**src/rtl/ssm_pkg.sv**
```systemverilog
// Shared definitions for the SSM tile engine: scheduler states, sizing helpers
// and the default model dimensions.
package ssm_pkg;

  localparam int SSM_H  = 24;
  localparam int SSM_P  = 64;
  localparam int SSM_N  = 16;
  localparam int SSM_DW = 16;

  typedef enum logic [2:0] {
    S_IDLE  = 3'd0,
    S_LOAD  = 3'd1,
    S_ISSUE = 3'd2,
    S_WAIT  = 3'd3,
    S_WRITE = 3'd4,
    S_DONE  = 3'd5,
    S_ERR   = 3'd6
  } ssm_state_e;

  function automatic int ssm_clog2(input int v);
    int r;
    r = 0;
    for (int i = 0; i < 31; i++) begin
      if ((1 << i) < v) r = i + 1;
    end
    return r;
  endfunction

  // Never returns zero so single-valued ranges still get a 1-bit field.
  function automatic int ssm_width(input int v);
    return (ssm_clog2(v) < 1) ? 1 : ssm_clog2(v);
  endfunction

endpackage

```
**src/rtl/ssm_tile_counter.sv**
```systemverilog
// Two-level tile walker: p_base is the inner loop, h_base steps when p_base wraps.
module ssm_tile_counter
  import ssm_pkg::*;
#(
  parameter int H      = SSM_H,
  parameter int P      = SSM_P,
  parameter int H_TILE = 3,
  parameter int P_TILE = 2,
  parameter int HW     = ssm_width(H),
  parameter int PW     = ssm_width(P)
) (
  input  logic          clk,
  input  logic          rst,
  input  logic          clr,
  input  logic          adv,
  output logic [HW-1:0] h_base,
  output logic [PW-1:0] p_base,
  output logic          last
);

  localparam logic [HW-1:0] H_STEP = HW'(H_TILE);
  localparam logic [PW-1:0] P_STEP = PW'(P_TILE);
  localparam logic [HW-1:0] H_LAST = HW'(H - H_TILE);
  localparam logic [PW-1:0] P_LAST = PW'(P - P_TILE);

  logic p_wrap;

  assign p_wrap = (p_base == P_LAST);
  assign last   = p_wrap && (h_base == H_LAST);

  always_ff @(posedge clk or posedge rst) begin
    if (rst) begin
      h_base <= '0;
      p_base <= '0;
    end else if (clr) begin
      h_base <= '0;
      p_base <= '0;
    end else if (adv) begin
      if (p_wrap) begin
        p_base <= '0;
        h_base <= h_base + H_STEP;
      end else begin
        p_base <= p_base + P_STEP;
      end
    end
  end

endmodule

```
**src/rtl/ssm_tile_scheduler.sv**
```systemverilog
// Walks the H x P output space tile by tile: load, launch, wait (with watchdog),
// write back. Strobes are decoded from the state register only.
module ssm_tile_scheduler
  import ssm_pkg::*;
#(
  parameter int H       = SSM_H,
  parameter int P       = SSM_P,
  parameter int H_TILE  = 3,
  parameter int P_TILE  = 2,
  parameter int TIMEOUT = 1024,
  localparam int HW     = ssm_width(H),
  localparam int PW     = ssm_width(P),
  localparam int NT     = (H / H_TILE) * (P / P_TILE),
  localparam int TW     = ssm_width(NT + 1)
) (
  input  logic          clk,
  input  logic          rst,
  input  logic          start,
  output logic          busy,
  output logic          done,
  output logic          err,
  output logic          ld_en,
  output logic          tile_start,
  input  logic          tile_done,
  output logic [HW-1:0] tile_h_base,
  output logic [PW-1:0] tile_p_base,
  output logic          y_wr_en,
  output logic [TW-1:0] tile_idx,
  output ssm_state_e    dbg_state
);

  localparam int WDW = ssm_width(TIMEOUT);
  localparam logic [WDW-1:0] WD_LAST = WDW'(TIMEOUT - 1);

  if (((H % H_TILE) != 0) || ((P % P_TILE) != 0)) begin : g_bad_tiling
    $error("ssm_tile_scheduler: H/P must be multiples of H_TILE/P_TILE");
  end

  ssm_state_e     state, state_next;
  logic [WDW-1:0] wd_cnt;
  logic           start_ok;
  logic           last;
  logic           adv;

  assign start_ok  = start && ((state == S_IDLE) || (state == S_ERR));
  assign adv       = (state == S_WRITE) && !last;
  assign dbg_state = state;

  ssm_tile_counter #(
    .H      (H),
    .P      (P),
    .H_TILE (H_TILE),
    .P_TILE (P_TILE),
    .HW     (HW),
    .PW     (PW)
  ) u_counter (
    .clk    (clk),
    .rst    (rst),
    .clr    (start_ok),
    .adv    (adv),
    .h_base (tile_h_base),
    .p_base (tile_p_base),
    .last   (last)
  );

  always_ff @(posedge clk or posedge rst) begin
    if (rst) state <= S_IDLE;
    else     state <= state_next;
  end

  // Completion is checked before expiry so a tile_done on the last watchdog cycle wins.
  always_comb begin
    state_next = state;
    case (state)
      S_IDLE, S_ERR: if (start) state_next = S_LOAD;
      S_LOAD:        state_next = S_ISSUE;
      S_ISSUE:       state_next = S_WAIT;
      S_WAIT: begin
        if (tile_done)              state_next = S_WRITE;
        else if (wd_cnt == WD_LAST) state_next = S_ERR;
      end
      S_WRITE:       state_next = last ? S_DONE : S_LOAD;
      S_DONE:        state_next = S_IDLE;
      default:       state_next = S_IDLE;
    endcase
  end

  always_comb begin
    busy       = 1'b0;
    done       = 1'b0;
    err        = 1'b0;
    ld_en      = 1'b0;
    tile_start = 1'b0;
    y_wr_en    = 1'b0;
    case (state)
      S_LOAD:  begin busy = 1'b1; ld_en      = 1'b1; end
      S_ISSUE: begin busy = 1'b1; tile_start = 1'b1; end
      S_WAIT:  busy = 1'b1;
      S_WRITE: begin busy = 1'b1; y_wr_en    = 1'b1; end
      S_DONE:  begin busy = 1'b1; done       = 1'b1; end
      S_ERR:   err = 1'b1;
      default: ;
    endcase
  end

  always_ff @(posedge clk or posedge rst) begin
    if (rst)                                wd_cnt <= '0;
    else if (state == S_ISSUE)              wd_cnt <= '0;
    else if ((state == S_WAIT) && !tile_done) wd_cnt <= wd_cnt + WDW'(1);
  end

  // tile_idx counts every written tile, so it reads NT once the run completes.
  always_ff @(posedge clk or posedge rst) begin
    if (rst)                    tile_idx <= '0;
    else if (start_ok)          tile_idx <= '0;
    else if (state == S_WRITE)  tile_idx <= tile_idx + TW'(1);
  end

endmodule

```
**config.mk**
```make
export PLATFORM = ihp-sg13g2
export DESIGN_NAME = ssm_tile_scheduler
export DESIGN_NICKNAME = d
export VERILOG_FILES = /design/src/rtl/ssm_pkg.sv /design/src/rtl/ssm_tile_counter.sv /design/src/rtl/ssm_tile_scheduler.sv
export SDC_FILE = /design/constraint.sdc
export NUM_CORES = 1
export LEC_CHECK = 0
export BUFFER_PORTS_ARGS = -buffer_cell sg13g2_buf_2
export CORE_MARGIN = 24
export CORE_UTILIZATION = 56
export CTS_CLUSTER_DIAMETER = 30
export DETAILED_ROUTE_END_ITERATION = 6
export MAX_ROUTING_LAYER = Metal4
export PLACE_DENSITY = 0.81
export SLEW_MARGIN = 20
export SYNTH_ARGS = -nofsm -noshare
export SYNTH_HDL_FRONTEND = slang
export SYNTH_SLANG_ARGS = --single-unit
```
**constraint.sdc**
```tcl
create_clock -name clk -period 1.3 [get_ports clk]
set_clock_uncertainty 0.1 [all_clocks]
set_input_delay 0.065 -clock clk [delete_from_list [all_inputs] [get_ports clk]]
set_output_delay 0.065 -clock clk [all_outputs]
set_load 0.005 [all_outputs]
```
; Word-level counts from Yosys, hierarchy flattened
; Index checks and enable logic that the tools add are counted.
[op_classes]
add_sub_neg = 4
mul = 0
n_div = 0
n_lt_le_gt_ge = 0
n_eq_ne = 11
shift = 0
mux = 21
bitwise_logic = 0
reduce_logical = 16
[op_table]
columns = operator, count
row1 = 2-to-1 mux 10 bit, 2
row2 = 2-to-1 mux 6 bit, 3
row3 = 2-to-1 mux 9 bit, 2
row4 = 2-to-1 mux 5 bit, 3
row5 = case mux 3 bit (5 select lines), 1
row6 = 2-to-1 mux 3 bit, 4
row7 = adder 10 x 1 -> 10 bit (second input constant), 1
row8 = == test 10 bit (second input constant), 1
row9 = adder 9 x 1 -> 9 bit (second input constant), 1
row10 = == test 3 bit (second input constant), 3
row11 = nonzero test 2 bit, 4
row12 = adder 6 x 2 -> 6 bit (second input constant), 1
row13 = == test 3 x 2 -> 1 bit (second input constant), 2
row14 = == test 6 bit (second input constant), 1
row15 = 2-to-1 mux 1 bit, 6
row16 = adder 5 x 2 -> 5 bit (second input constant), 1
row17 = == test 5 bit (second input constant), 1
row18 = OR reduction 5 bit, 1
row19 = logical AND 1 bit, 4
row20 = AND reduction 2 bit, 2
row21 = == test 3 x 1 -> 1 bit (second input constant), 1
row22 = logical NOT 3 bit, 1
row23 = != test 3 bit (second input constant), 1
row24 = logical NOT 1 bit, 2
row25 = other kinds (3), 3
[word_totals]
regBits = 33
latch_bits = 0
ram_bits = 0
romBits = 0
inputBits = 4
out_inout_bits = 29
word_cells = 57
memories = 0

; Longest topological paths before layout
; Gate-level depths: netlist (run 1).
[logic_depth]
word_depth = 6
mapped_depth = 6
mapped_depth_nobuf = 4

; Hierarchy
; From an unflattened synthesis (run 1), not the netlist that was laid out.
[unflattened]
cells_unflattened = 184
hier_area_um2 = 3075.4
[modules_own_cells]
columns = module, n_inst, cells_per_inst, area_per_inst_um2, seq_area_each_um2
row1 = ssm_tile_scheduler, 1, 131, 2175.4, 1077.8
row2 = ssm_tile_counter, 1, 53, 899.9, 489.9

; Worst setup path after synthesis (run 1)
; Ideal clock, no wire load.
[synth_path]
path_kind = reg2reg
startpoint = register state[1], in the netlist dbg_state[1]
endpoint = register wd_cnt[9]
setup_ns = 0.118
arrival_time_ns = 0.921
t_required_ns = 1.082
setup_slack_ns = 0.160
path_stages_with_launch = 7
n_path_buf = 2
cell_sequence = dfrbpq_1 buf_4 nand3b_1 buf_1 nor4_2 nand4_1 mux2_1
[synth_via]
elab_chain_cells = 3
elab_cells_between_ends = 5
[synth_lines]
columns = item, line_no
row1 = start: declaration, ssm_tile_scheduler.sv:39  ; ssm_state_e state, state_next;
row2 = start signal: assignment, ssm_tile_scheduler.sv:68  ; else state <= state_next;
row3 = == test 3 x 2 -> 1 bit, ssm_tile_scheduler.sv:109  ; else if ((state == S_WAIT) && !tile_done) wd_cnt <= wd_cnt + WDW'(1);
row4 = logical AND 1 bit, ssm_tile_scheduler.sv:109
row5 = nonzero test 2 bit (no line), n/a
row6 = end signal: assignment, ssm_tile_scheduler.sv:109
row7 = end: declaration, ssm_tile_scheduler.sv:40  ; logic [WDW-1:0] wd_cnt;
; Several ways; a longest one is shown, not always the timed one.
; A chain may end at the register's enable or synchronous reset.

; Worst setup path in the final report (run 1)
[layout_path]
startpoint = register wd_cnt[2]
endpoint = register wd_cnt[9]
[layout_via]
elab_chain_cells = 3
[layout_lines]
columns = item, line_no
row1 = adder 10 x 1 -> 10 bit, ssm_tile_scheduler.sv:109
row2 = 2-to-1 mux 10 bit, ssm_tile_scheduler.sv:109
row3 = 2-to-1 mux 10 bit, ssm_tile_scheduler.sv:108  ; else if (state == S_ISSUE) wd_cnt <= '0;
; Every way passes these cells. The select of a mux whose other input is x is not followed.

==> results of run 1 <==
path summary, 6_finish.rpt:
path,to,cells after the start,start,slack [ns]
min in group asynchronous,tile_idx[1],2,rst,0.08
max in group asynchronous,u_counter.p_base[2],3,rst,0.72
min reg2reg,tile_idx[2],1,tile_idx[2],0.22
max reg2reg,wd_cnt[9],4,wd_cnt[2],0.05
max,wd_cnt[9],4,wd_cnt[2],0.05
min,dbg_state[1],3,tile_done,0.03
stage by stage:
stage / util [%] / area [sq um]
after floorplan: - / 3160
after detailed placement: 64.9 / 3490
after global routing: 68.2 / 3670
after CTS: 67.7 / 3640
final: 68.2 / 3670
after global placement: 64.9 / 3490
synth_stat cells (all sizes together):
cell type  count  area share (%)
dfrbpq        32              50
nor2          26             6.0
a21oi         13             3.7
inv           12             2.1
nor3          11             3.2
o21ai         10             2.9
buf            9             3.0
nand2          9             2.1
nand4          9             3.1
nand2b         7             2.0
nand3          7             2.0
xor2           6             2.8
nor4           5             2.4
xnor2          5             2.3
and2           4             1.1
and4           4             1.8
nand3b         4             1.6
nor2b          4             1.3
or3            4             1.6
a21o           3             1.2
a221oi         3             1.4
or2            3            0.86
mux2           2             1.1
a22oi          1            0.34
or4            1            0.46
tielo          1            0.23
final cells by class:
class                           instances  area (sq um)
Fill cell                             264          1710
Sequential cell                        32          1570
Multi-Input combinational cell        141          1460
Timing Repair Buffer                   51           437
Clock buffer                            9           131
Inverter                               12          65.3
Tie cell                                1          7.26
cell families after synthesis:
logic type	synth area share (%)
compound gates	9.52
xor+xnor	5.05
buf+inv	5.05
flops	49.5
mux	1.15
other cells	0.229
simple gates	29.5
metal layers:
layer	GRT usage (%)	wire length (microns)
Metal2	16.3	3350
Metal4	0	214
Metal5	-	0
Metal3	7.30	2400
flip-flops by register name, summed over array words and instances, names as in the netlist:
name / count
dbg_state: 3
tile_idx: 9
wd_cnt: 10
u_counter.p_base: 5
u_counter.h_base: 5
repair_timing:
| item | 4_1_cts | 5_1_grt |
|---|---|---|
| setup endpoints to repair | 1 | 3 |
| hold buffers | 1 | 0 |
| setup buffers | 0 | 0 |
| hold endpoints to repair | 1 | 0 |
| pin swaps | 0 | 1 |
| resized for setup | 1 | 4 |
power by group:
part	switching [mW]	total (mW)	internal, mW
clock	0.217	0.470	0.252
sequential	0.111	1.65	1.54
combinational	0.364	0.662	0.298
total	0.692	2.78	2.09
tightest hold or removal path, cell delays in order:
cell and delay (ns):
buf_2 0.09, and2_1 0.10, a221oi_1 0.06
==> flow_metrics.tcl, run 1 <==
set metrics [dict create \
    area_delta_synth_final_pct 15.9 \
    cts_root_buffer "buf_4" \
    synth_warnings 1 \
    critPathCaptureType "flip-flop" \
    synth_nets 199 \
    syn_area_sq_um 3160 \
    path_buf_inv 0 \
    path_cells "nand4_1 > nor4_2 > nand4_1 > mux2_1" \
    cp.arrival_ns 1.25 \
    grt_pass1_wl_mm 9.60 \
    ys_ff_latch 32 \
    postRouteAntennaNets 0 \
    gr-total-overflow 0 \
    crit_type "reg -> reg" \
    ys_types 31 \
    max_stage_delay_ns 0.30 \
    dieHeight_microns 123 \
    initial_core_util_pct 58.8 \
    chipWidth_microns 123 \
    final_cell_mix "32 x buf_2, 31 x dfrbpq_1, 25 x nor2_1" \
    clk_pin_slew_worst_paths_ns 0.04 \
    vias_per_cell 6.33 \
    antenna_found_initial 0 \
    grt_pass1_vias 1520 \
    cp_max_fo 5 \
    clock_sinks 32 \
    synthCells 195 \
    n_tap_cell 0 \
    final_cells 246 \
    required_ns 1.30 \
    cts_buffers 9 \
    cp_slowest_cell "nand4_1" \
    htree_levels 3 \
    core_area_sq_um 5380 \
    fmax_mhz 803 \
    drive_above_1_share_pct 19.9 \
    avgSynthCellArea_sq_um 16.2 \
    routabilityCongestion 0.665 \
    synth-seq-area-share_pct 49.5 \
    hp-class "in -> reg" \
    vias 1558 \
    dpl.hpwl_mm 4.68 \
    power_mw 2.78 \
    drt-total-wl_mm 5.97 \
    gr-usage-all-layers_pct 7.82 \
    fin_setup_tns_ns 0 \
    finalHoldViolCount 0 \
    n_antenna_cell 0 \
    final_common_cell "buf_2" \
    grt_max_degree 9 \
    pin_count 33 \
    dp_slack_ns 0.0971 \
    worst_pin_slew_ns 0.303 \
    power-per-cell-area_nw_per_um2 758 \
    worst_slack_ns 0.0548 \
    die-area_sq_um 15200 \
    slew_violations 0 \
    clockBufferDepth 2 \
    outcome "completed" \
    final_nets 252 \
    fin_crit_sh_pct 95.8 \
    cp_top_family "simple AND/OR/NAND/NOR gates" \
    route.detailed.drc 0 \
    p_leak_nw 125 \
    drv_fanout 0 \
    irDropWorstVdd_mv 6.01 \
    period_minus_slack_ns 1.25 \
    placed_cells 236 \
    drt-pass1-iter-count 4 \
    drv_cap 0 \
    clock_latency_ns 0.22 \
    holdWs_ns 0.0287 \
    wl_per_cell_microns 24.3 \
    cts_tree "done" \
    rsz0062_at_grt "false" \
    setup_violations 0 \
    relSlewSlack_pct 87.9 \
    startpoint_type "flip-flop" \
    drtIter0Drc 112 \
    io_buffers 31 \
    crit_top_cell "nand4_1" \
    num_rows 19 \
]
No activity file was read; power rests on OpenSTA's default activity.
==> run 2, diff against run 1 <==
--- a/config.mk
+++ b/config.mk
@@ -7,11 +7,10 @@
 export LEC_CHECK = 0
 export BUFFER_PORTS_ARGS = -buffer_cell sg13g2_buf_2
 export CORE_MARGIN = 24
-export CORE_UTILIZATION = 56
+export CORE_UTILIZATION = 38
 export CTS_CLUSTER_DIAMETER = 30
 export DETAILED_ROUTE_END_ITERATION = 6
 export MAX_ROUTING_LAYER = Metal4
-export PLACE_DENSITY = 0.81
 export SLEW_MARGIN = 20
 export SYNTH_ARGS = -nofsm -noshare
 export SYNTH_HDL_FRONTEND = slang
==> run 2 against run 1 <==
Against the previous run:
- total power increased by 0.58%
- worst hold slack got worse by 0.013 ns
- global-route usage decreased by 1.8 points
- worst setup slack improved by 0.064 ns
- combinational power increased by 4.4%
- non-clock buffer count increased by 4
- design area about the same
- flip-flop and latch count unchanged
- sequential power about the same
- die area increased by 28%
- clock-buffer cell count unchanged
- routed wire length decreased by 2.3%
- critical path type is now reg -> out
==> flow_metrics.tcl, run 2 (synthesis results as in run 1) <==
set metrics [dict create \
    cp.arrival_ns 1.02 \
    rr_worst_depth 5 \
    crit_type "reg -> out" \
    fin_crit_sh_pct 90.8 \
    gr-usage-all-layers_pct 6.02 \
    drt-total-wl_mm 5.83 \
    n_antenna_cell 0 \
    dp_slack_ns 0.100 \
    period_minus_slack_ns 1.18 \
    gr-total-overflow 0 \
    drt-pass1-iter-count 4 \
    cts_buffers 9 \
    clockBufferDepth 2 \
    cts_root_buffer "buf_4" \
    grt_max_degree 9 \
    n_tap_cell 0 \
    rr_startpoint "dbg_state[1]" \
    die-area_sq_um 19400 \
    grt_pass1_wl_mm 9.29 \
    grt_pass1_vias 1551 \
    top_regs "wd_cnt: 10 flops, tile_idx: 9 flops" \
    irDropWorstVdd_mv 7.19 \
    clk_pin_slew_worst_paths_ns 0.04 \
    max_stage_delay_ns 0.23 \
    htree_levels 3 \
    route.detailed.drc 0 \
    postRouteAntennaNets 0 \
    drive_above_1_share_pct 18.0 \
    initial_core_util_pct 39.9 \
    final_nets 256 \
    relSlewSlack_pct 90.3 \
    path_cells "nand2b_1 > buf_1 > nor2_1 > buf_2 > buf_2" \
    setup_violations 0 \
    fillers 486 \
    fmax_mhz 847 \
    use_metal2_pct 10.3 \
    clock_latency_ns 0.22 \
    seqCellArea_sq_um 1570 \
    chipWidth_microns 139 \
    dpl.hpwl_mm 4.56 \
    metal4_usage_pct 0 \
    slew_violations 0 \
    clock_sinks 32 \
    startpoint_type "flip-flop" \
    area_delta_synth_final_pct 15.8 \
    largest-register "wd_cnt" \
    fin_setup_tns_ns 0 \
    core_area_sq_um 7930 \
    hp-class "in -> async" \
    required_ns 1.13 \
    outcome "completed" \
    rsz0062_at_grt "false" \
    crit_top_cell "buf_2" \
    cp_slowest_cell "dfrbpq_1" \
    wl_per_cell_microns 23.3 \
    drv_cap 0 \
    power_mw 2.80 \
    dieHeight_microns 139 \
    worst_pin_slew_ns 0.242 \
    drv_fanout 0 \
    power-per-cell-area_nw_per_um2 763 \
    vias 1521 \
    cp_max_fo 8 \
    gr-usage-metal3_pct 7.34 \
    largest_register_ffs 10 \
    multiInputGateArea_sq_um 1430 \
    startpoint "dbg_state[2]" \
    pin_count 33 \
    final_cell_mix "32 x dfrbpq_1, 32 x buf_2, 26 x nor2_1" \
    routabilityCongestion 0.623 \
    vias_per_cell 6.08 \
    io_buffers 31 \
    drtIter0Drc 60 \
    finalHoldViolCount 0 \
    num_rows 23 \
    worst_slack_ns 0.119 \
    antenna_found_initial 0 \
    p_leak_nw 279 \
    grt-busiest-layer "Metal2" \
    critPathCaptureType "primary output" \
    cts_tree "done" \
]
[run 2: cell count changes in the layout (fill, tap and decap cells not counted), sizes merged]
cell | before | now
buf | 59 | 64
dlygate4sd3 | 1 | 0
[run 2: cell type report]
cell class | count | share of cell area (%)
timing repair buffer | 55 | 12.7
multi-input combinational | 141 | 39.0
inverter | 12 | 1.78
clock buffer | 9 | 3.56
sequential | 32 | 42.8
tie | 1 | 0.198
[run 2: final timing paths]
kind / slack, ns / end
max in group asynchronous: 0.77 / u_counter.h_base[4]
worst min register to register: 0.22 / tile_idx[2]
worst max-delay path: 0.12 / tile_start
worst min-delay path: 0.02 / wd_cnt[1]
min in group clk: 0.02 / dbg_state[1]
worst max register to register: 0.14 / tile_idx[2]
[run 2: through the flow]
stage	cells	utilization, %	instance area (sq um)	hold WS [ns]
3_3_place_gp	240	44.4	3520	0.197
2_1_floorplan	195	-	3160	0.123
6_report	250	46.2	3670	0.0152
5_1_grt	250	46.2	3670	0.00960
3_5_place_dp	240	44.4	3520	0.203
4_1_cts	249	46.0	3650	0.00566
[run 2: where the power goes]
| part | internal, mW | switching [mW] |
|---|---|---|
| clock network | 0.252 | 0.226 |
| logic | 0.303 | 0.388 |
| registers | 1.53 | 0.0930 |
[run 2: per-layer routing]
metal / vias up / wire length, microns
Metal1: 813 / -
Metal2: 689 / 2910
Metal3: 19 / 2840
Metal4: 0 / 82
Metal5: - / 0
[run 2: critical path: cells and delay by family, from the launching register on]
family                 cells  cell delay, ns
buffers and inverters      3            0.36
flip-flops                 1            0.23
AND/OR/NAND/NOR            2            0.20
[run 2: timing repair]
action                                 in CTS  in global routing
hold buffers                                0                  0
endpoints found under the hold margin       0                  0
resized for setup                           0                  1
setup endpoints to repair                   0                  3
setup buffers                               0                  1
==> run 3, diff against run 2 <==
--- a/config.mk
+++ b/config.mk
@@ -5,6 +5,7 @@
 export SDC_FILE = /design/constraint.sdc
 export NUM_CORES = 1
 export LEC_CHECK = 0
+export ABC_AREA = 1
 export BUFFER_PORTS_ARGS = -buffer_cell sg13g2_buf_2
 export CORE_MARGIN = 24
 export CORE_UTILIZATION = 38
==> constraint.sdc (replaced) <==
create_clock -name clk -period 1.1 [get_ports clk]
set_clock_uncertainty 0.1 [all_clocks]
set_input_delay 0.055 -clock clk [delete_from_list [all_inputs] [get_ports clk]]
set_output_delay 0.055 -clock clk [all_outputs]
set_load 0.005 [all_outputs]
==> run 3 against run 2 <==
Against the previous run:
- worst hold slack better by 0.046 ns
- core utilization grew 6.2 points
- combinational power is 58% higher
- total power is 30% higher
- non-clock buffer count up 37
- worst setup slack lost 0.12 ns
- clock-buffer cell count did not move
- via count rose by 15%
- synthesized cell count rose by 15%
- design area increased by 14%
- global-route usage rose by 0.27 points
- synthesized area is 0.97% higher
- largest cell class unchanged
- highest routed layer unchanged
==> flow_metrics.tcl, run 3 <==
set metrics [dict create \
    outcome "completed" \
    power_mw 3.65 \
    clock_sinks 32 \
    drt-pass1-iter-count 4 \
    final_cells 321 \
    chipWidth_microns 140 \
    crit_type "reg -> reg" \
    required_ns 1.11 \
    largest_register_ffs 10 \
    dieHeight_microns 140 \
    gr-usage-all-layers_pct 6.29 \
    placed_cells 292 \
    cts_buffers 9 \
    vias 1743 \
    cts_root_buffer "buf_4" \
    worst_pin_slew_ns 0.232 \
    intPower_mw 2.67 \
    pin_count 33 \
    rsz0062_at_grt "true" \
    relSlewSlack_pct 90.8 \
    routabilityCongestion 0.623 \
    cp_slowest_cell "dfrbpq_2" \
    startpoint_type "flip-flop" \
    seqPwrFrac_pct 54.4 \
    grt_pass1_wl_mm 9.76 \
    initial_core_util_pct 40.1 \
    num_rows 23 \
    dpl.hpwl_mm 4.86 \
    final_area_sq_um 4180 \
    final_common_cell "buf_1" \
    fillers 491 \
    antenna_found_initial 0 \
    route.detailed.drc 0 \
    core_area_sq_um 7970 \
    synthFlopType "dfrbpq_1" \
    drive_above_1_share_pct 26.2 \
    drt-total-wl_mm 6.50 \
    largest-register "wd_cnt" \
    die-area_sq_um 19500 \
    gr-total-overflow 0 \
    postRouteAntennaNets 0 \
    slew_violations 0 \
    final_nets 327 \
    crit_top_cell "nand2_2" \
    irDropWorstVdd_mv 5.94 \
    synth_warnings 1 \
    area_delta_synth_final_pct 30.8 \
    path_buf_inv 2 \
    ys_ff_latch 32 \
    fmax_mhz 912 \
    combPwrFrac_pct 30.0 \
    cp_top_family "simple AND/OR/NAND/NOR gates" \
    ys_types 25 \
    synth_top_area_share_pct 49.1 \
    grt_pass1_vias 1659 \
    path_cells "inv_2 > nand3_1 > nand2_2 > nand2_2 > buf_8 > nand2_1 > a21oi_1 > nor2b_1" \
    fin_crit_sh_pct 99.7 \
    clock_latency_ns 0.23 \
    max_stage_delay_ns 0.23 \
    finalHoldViolCount 0 \
    setup_violations 0 \
    syn_area_sq_um 3200 \
    htree_levels 3 \
    power-per-cell-area_nw_per_um2 872 \
    p_leak_nw 253 \
    cp_max_fo 8 \
    cp.arrival_ns 1.11 \
    hp-class "in -> reg" \
    p_sw_mw 0.977 \
    avgSynthCellArea_sq_um 14.3 \
    yosys.area.top_type "dfrbpq_1" \
    drtIter0Drc 138 \
    postPlaceCellArea_sq_um 3750 \
    n_antenna_cell 0 \
    clk_pin_slew_worst_paths_ns 0.04 \
    synth_nets 228 \
    period_minus_slack_ns 1.10 \
    ys_top_cells_by_area "dfrbpq_1 49%, nand2_1 10%, nand3_1 6.2%" \
    final_cell_mix "46 x buf_1, 41 x nand2_1, 38 x buf_2" \
    top_regs "wd_cnt: 10 flops, tile_idx: 9 flops" \
    wl_per_cell_microns 20.2 \
    synth_commonest_cells "46 x nand2_1, 32 x dfrbpq_1, 26 x inv_1, 23 x nor2_1, 22 x nand3_1" \
    grt_max_degree 9 \
    synth.most_common_cell "nand2_1" \
    io_buffers 31 \
    rrSetupSlack_ns 0.003 \
    n_tap_cell 0 \
    cts_tree "done" \
    drv_fanout 0 \
    clockBufferDepth 2 \
    synthCells 224 \
    swShare_pct 26.8 \
    utilization_pct 52.4 \
    critPathCaptureType "flip-flop" \
    synth-seq-area-share_pct 49.1 \
    vias_per_cell 5.43 \
    p_clk_share_pct 15.6 \
    drv_cap 0 \
]
## run 3: cell type report
type | count | area [sq um] | area share [%]
clock buffer | 9 | 131 | 3.13
inverter | 27 | 165 | 3.95
multi-input combinational | 160 | 1470 | 35.2
sequential | 32 | 1570 | 37.7
tie | 1 | 7.26 | 0.174
timing repair buffer | 92 | 833 | 19.9
## run 3: final timing paths
check,startpoint,endpoint,cells past startpoint
setup / recovery,dbg_state[1],tile_idx[1],8
hold / removal,start,dbg_state[0],5
hold reg to reg,wd_cnt[8],wd_cnt[8],2
max in group asynchronous,rst,tile_idx[0],3
min in group asynchronous,rst,wd_cnt[0],2
setup reg to reg,dbg_state[1],tile_idx[1],8
## run 3: logic make-up after synthesis
kind of cell           synth area share (%)
flip-flops                             49.1
buffers and inverters                  6.19
AND/OR/NAND/NOR                        37.5
AO/OA/AOI/OAI                          4.26
XOR/XNOR                               2.73
other                                 0.227
## run 3: routing by layer
layer / vias to the layer above / global-route usage, % / wire, microns
Metal5: - / - / 0
Metal3: 38 / 7.32 / 2830
Metal1: 952 / - / -
Metal2: 753 / 11.2 / 3520
Metal4: 0 / 0 / 149
## run 3: worst reg2reg max path: stages, from the launching register on
cell and delay [ns]:
dfrbpq_2 0.23, inv_2 0.05, nand3_1 0.14, nand2_2 0.07, nand2_2 0.11, buf_8 0.12
nand2_1 0.05, a21oi_1 0.06, nor2b_1 0.05
## run 3: what timing repair did
action	in CTS	in global routing
hold buffers	0	1
pin swaps	1	10
endpoints found under the setup margin	14	29
endpoints found under the hold margin	0	1
setup buffers	2	17
resized for setup	6	25
## run 3: power by group through the flow
stage          clock (mW)  sequential (mW)  combinational (mW)
6_report            0.569             1.98                1.09
5_1_grt             0.643             2.00                1.22
4_1_cts             0.585             1.97               0.963
3_5_place_dp            0             1.98               0.933
3_3_place_gp            0             1.98               0.928
2_1_floorplan           0             2.01               0.450
## run 3: metrics by stage
stage / worst slack [ns] / hold slack [ns] / setup TNS, ns
finish: 0.00324 / 0.0616 / 0
global route: -0.0520 / 0.0730 / -0.417
CTS: -0.00874 / 0.00515 / -0.0132
detailed placement: -0.0625 / 0.188 / -0.301
global placement: -0.0591 / 0.184 / -0.270
floorplan: 0.00888 / 0.116 / 0
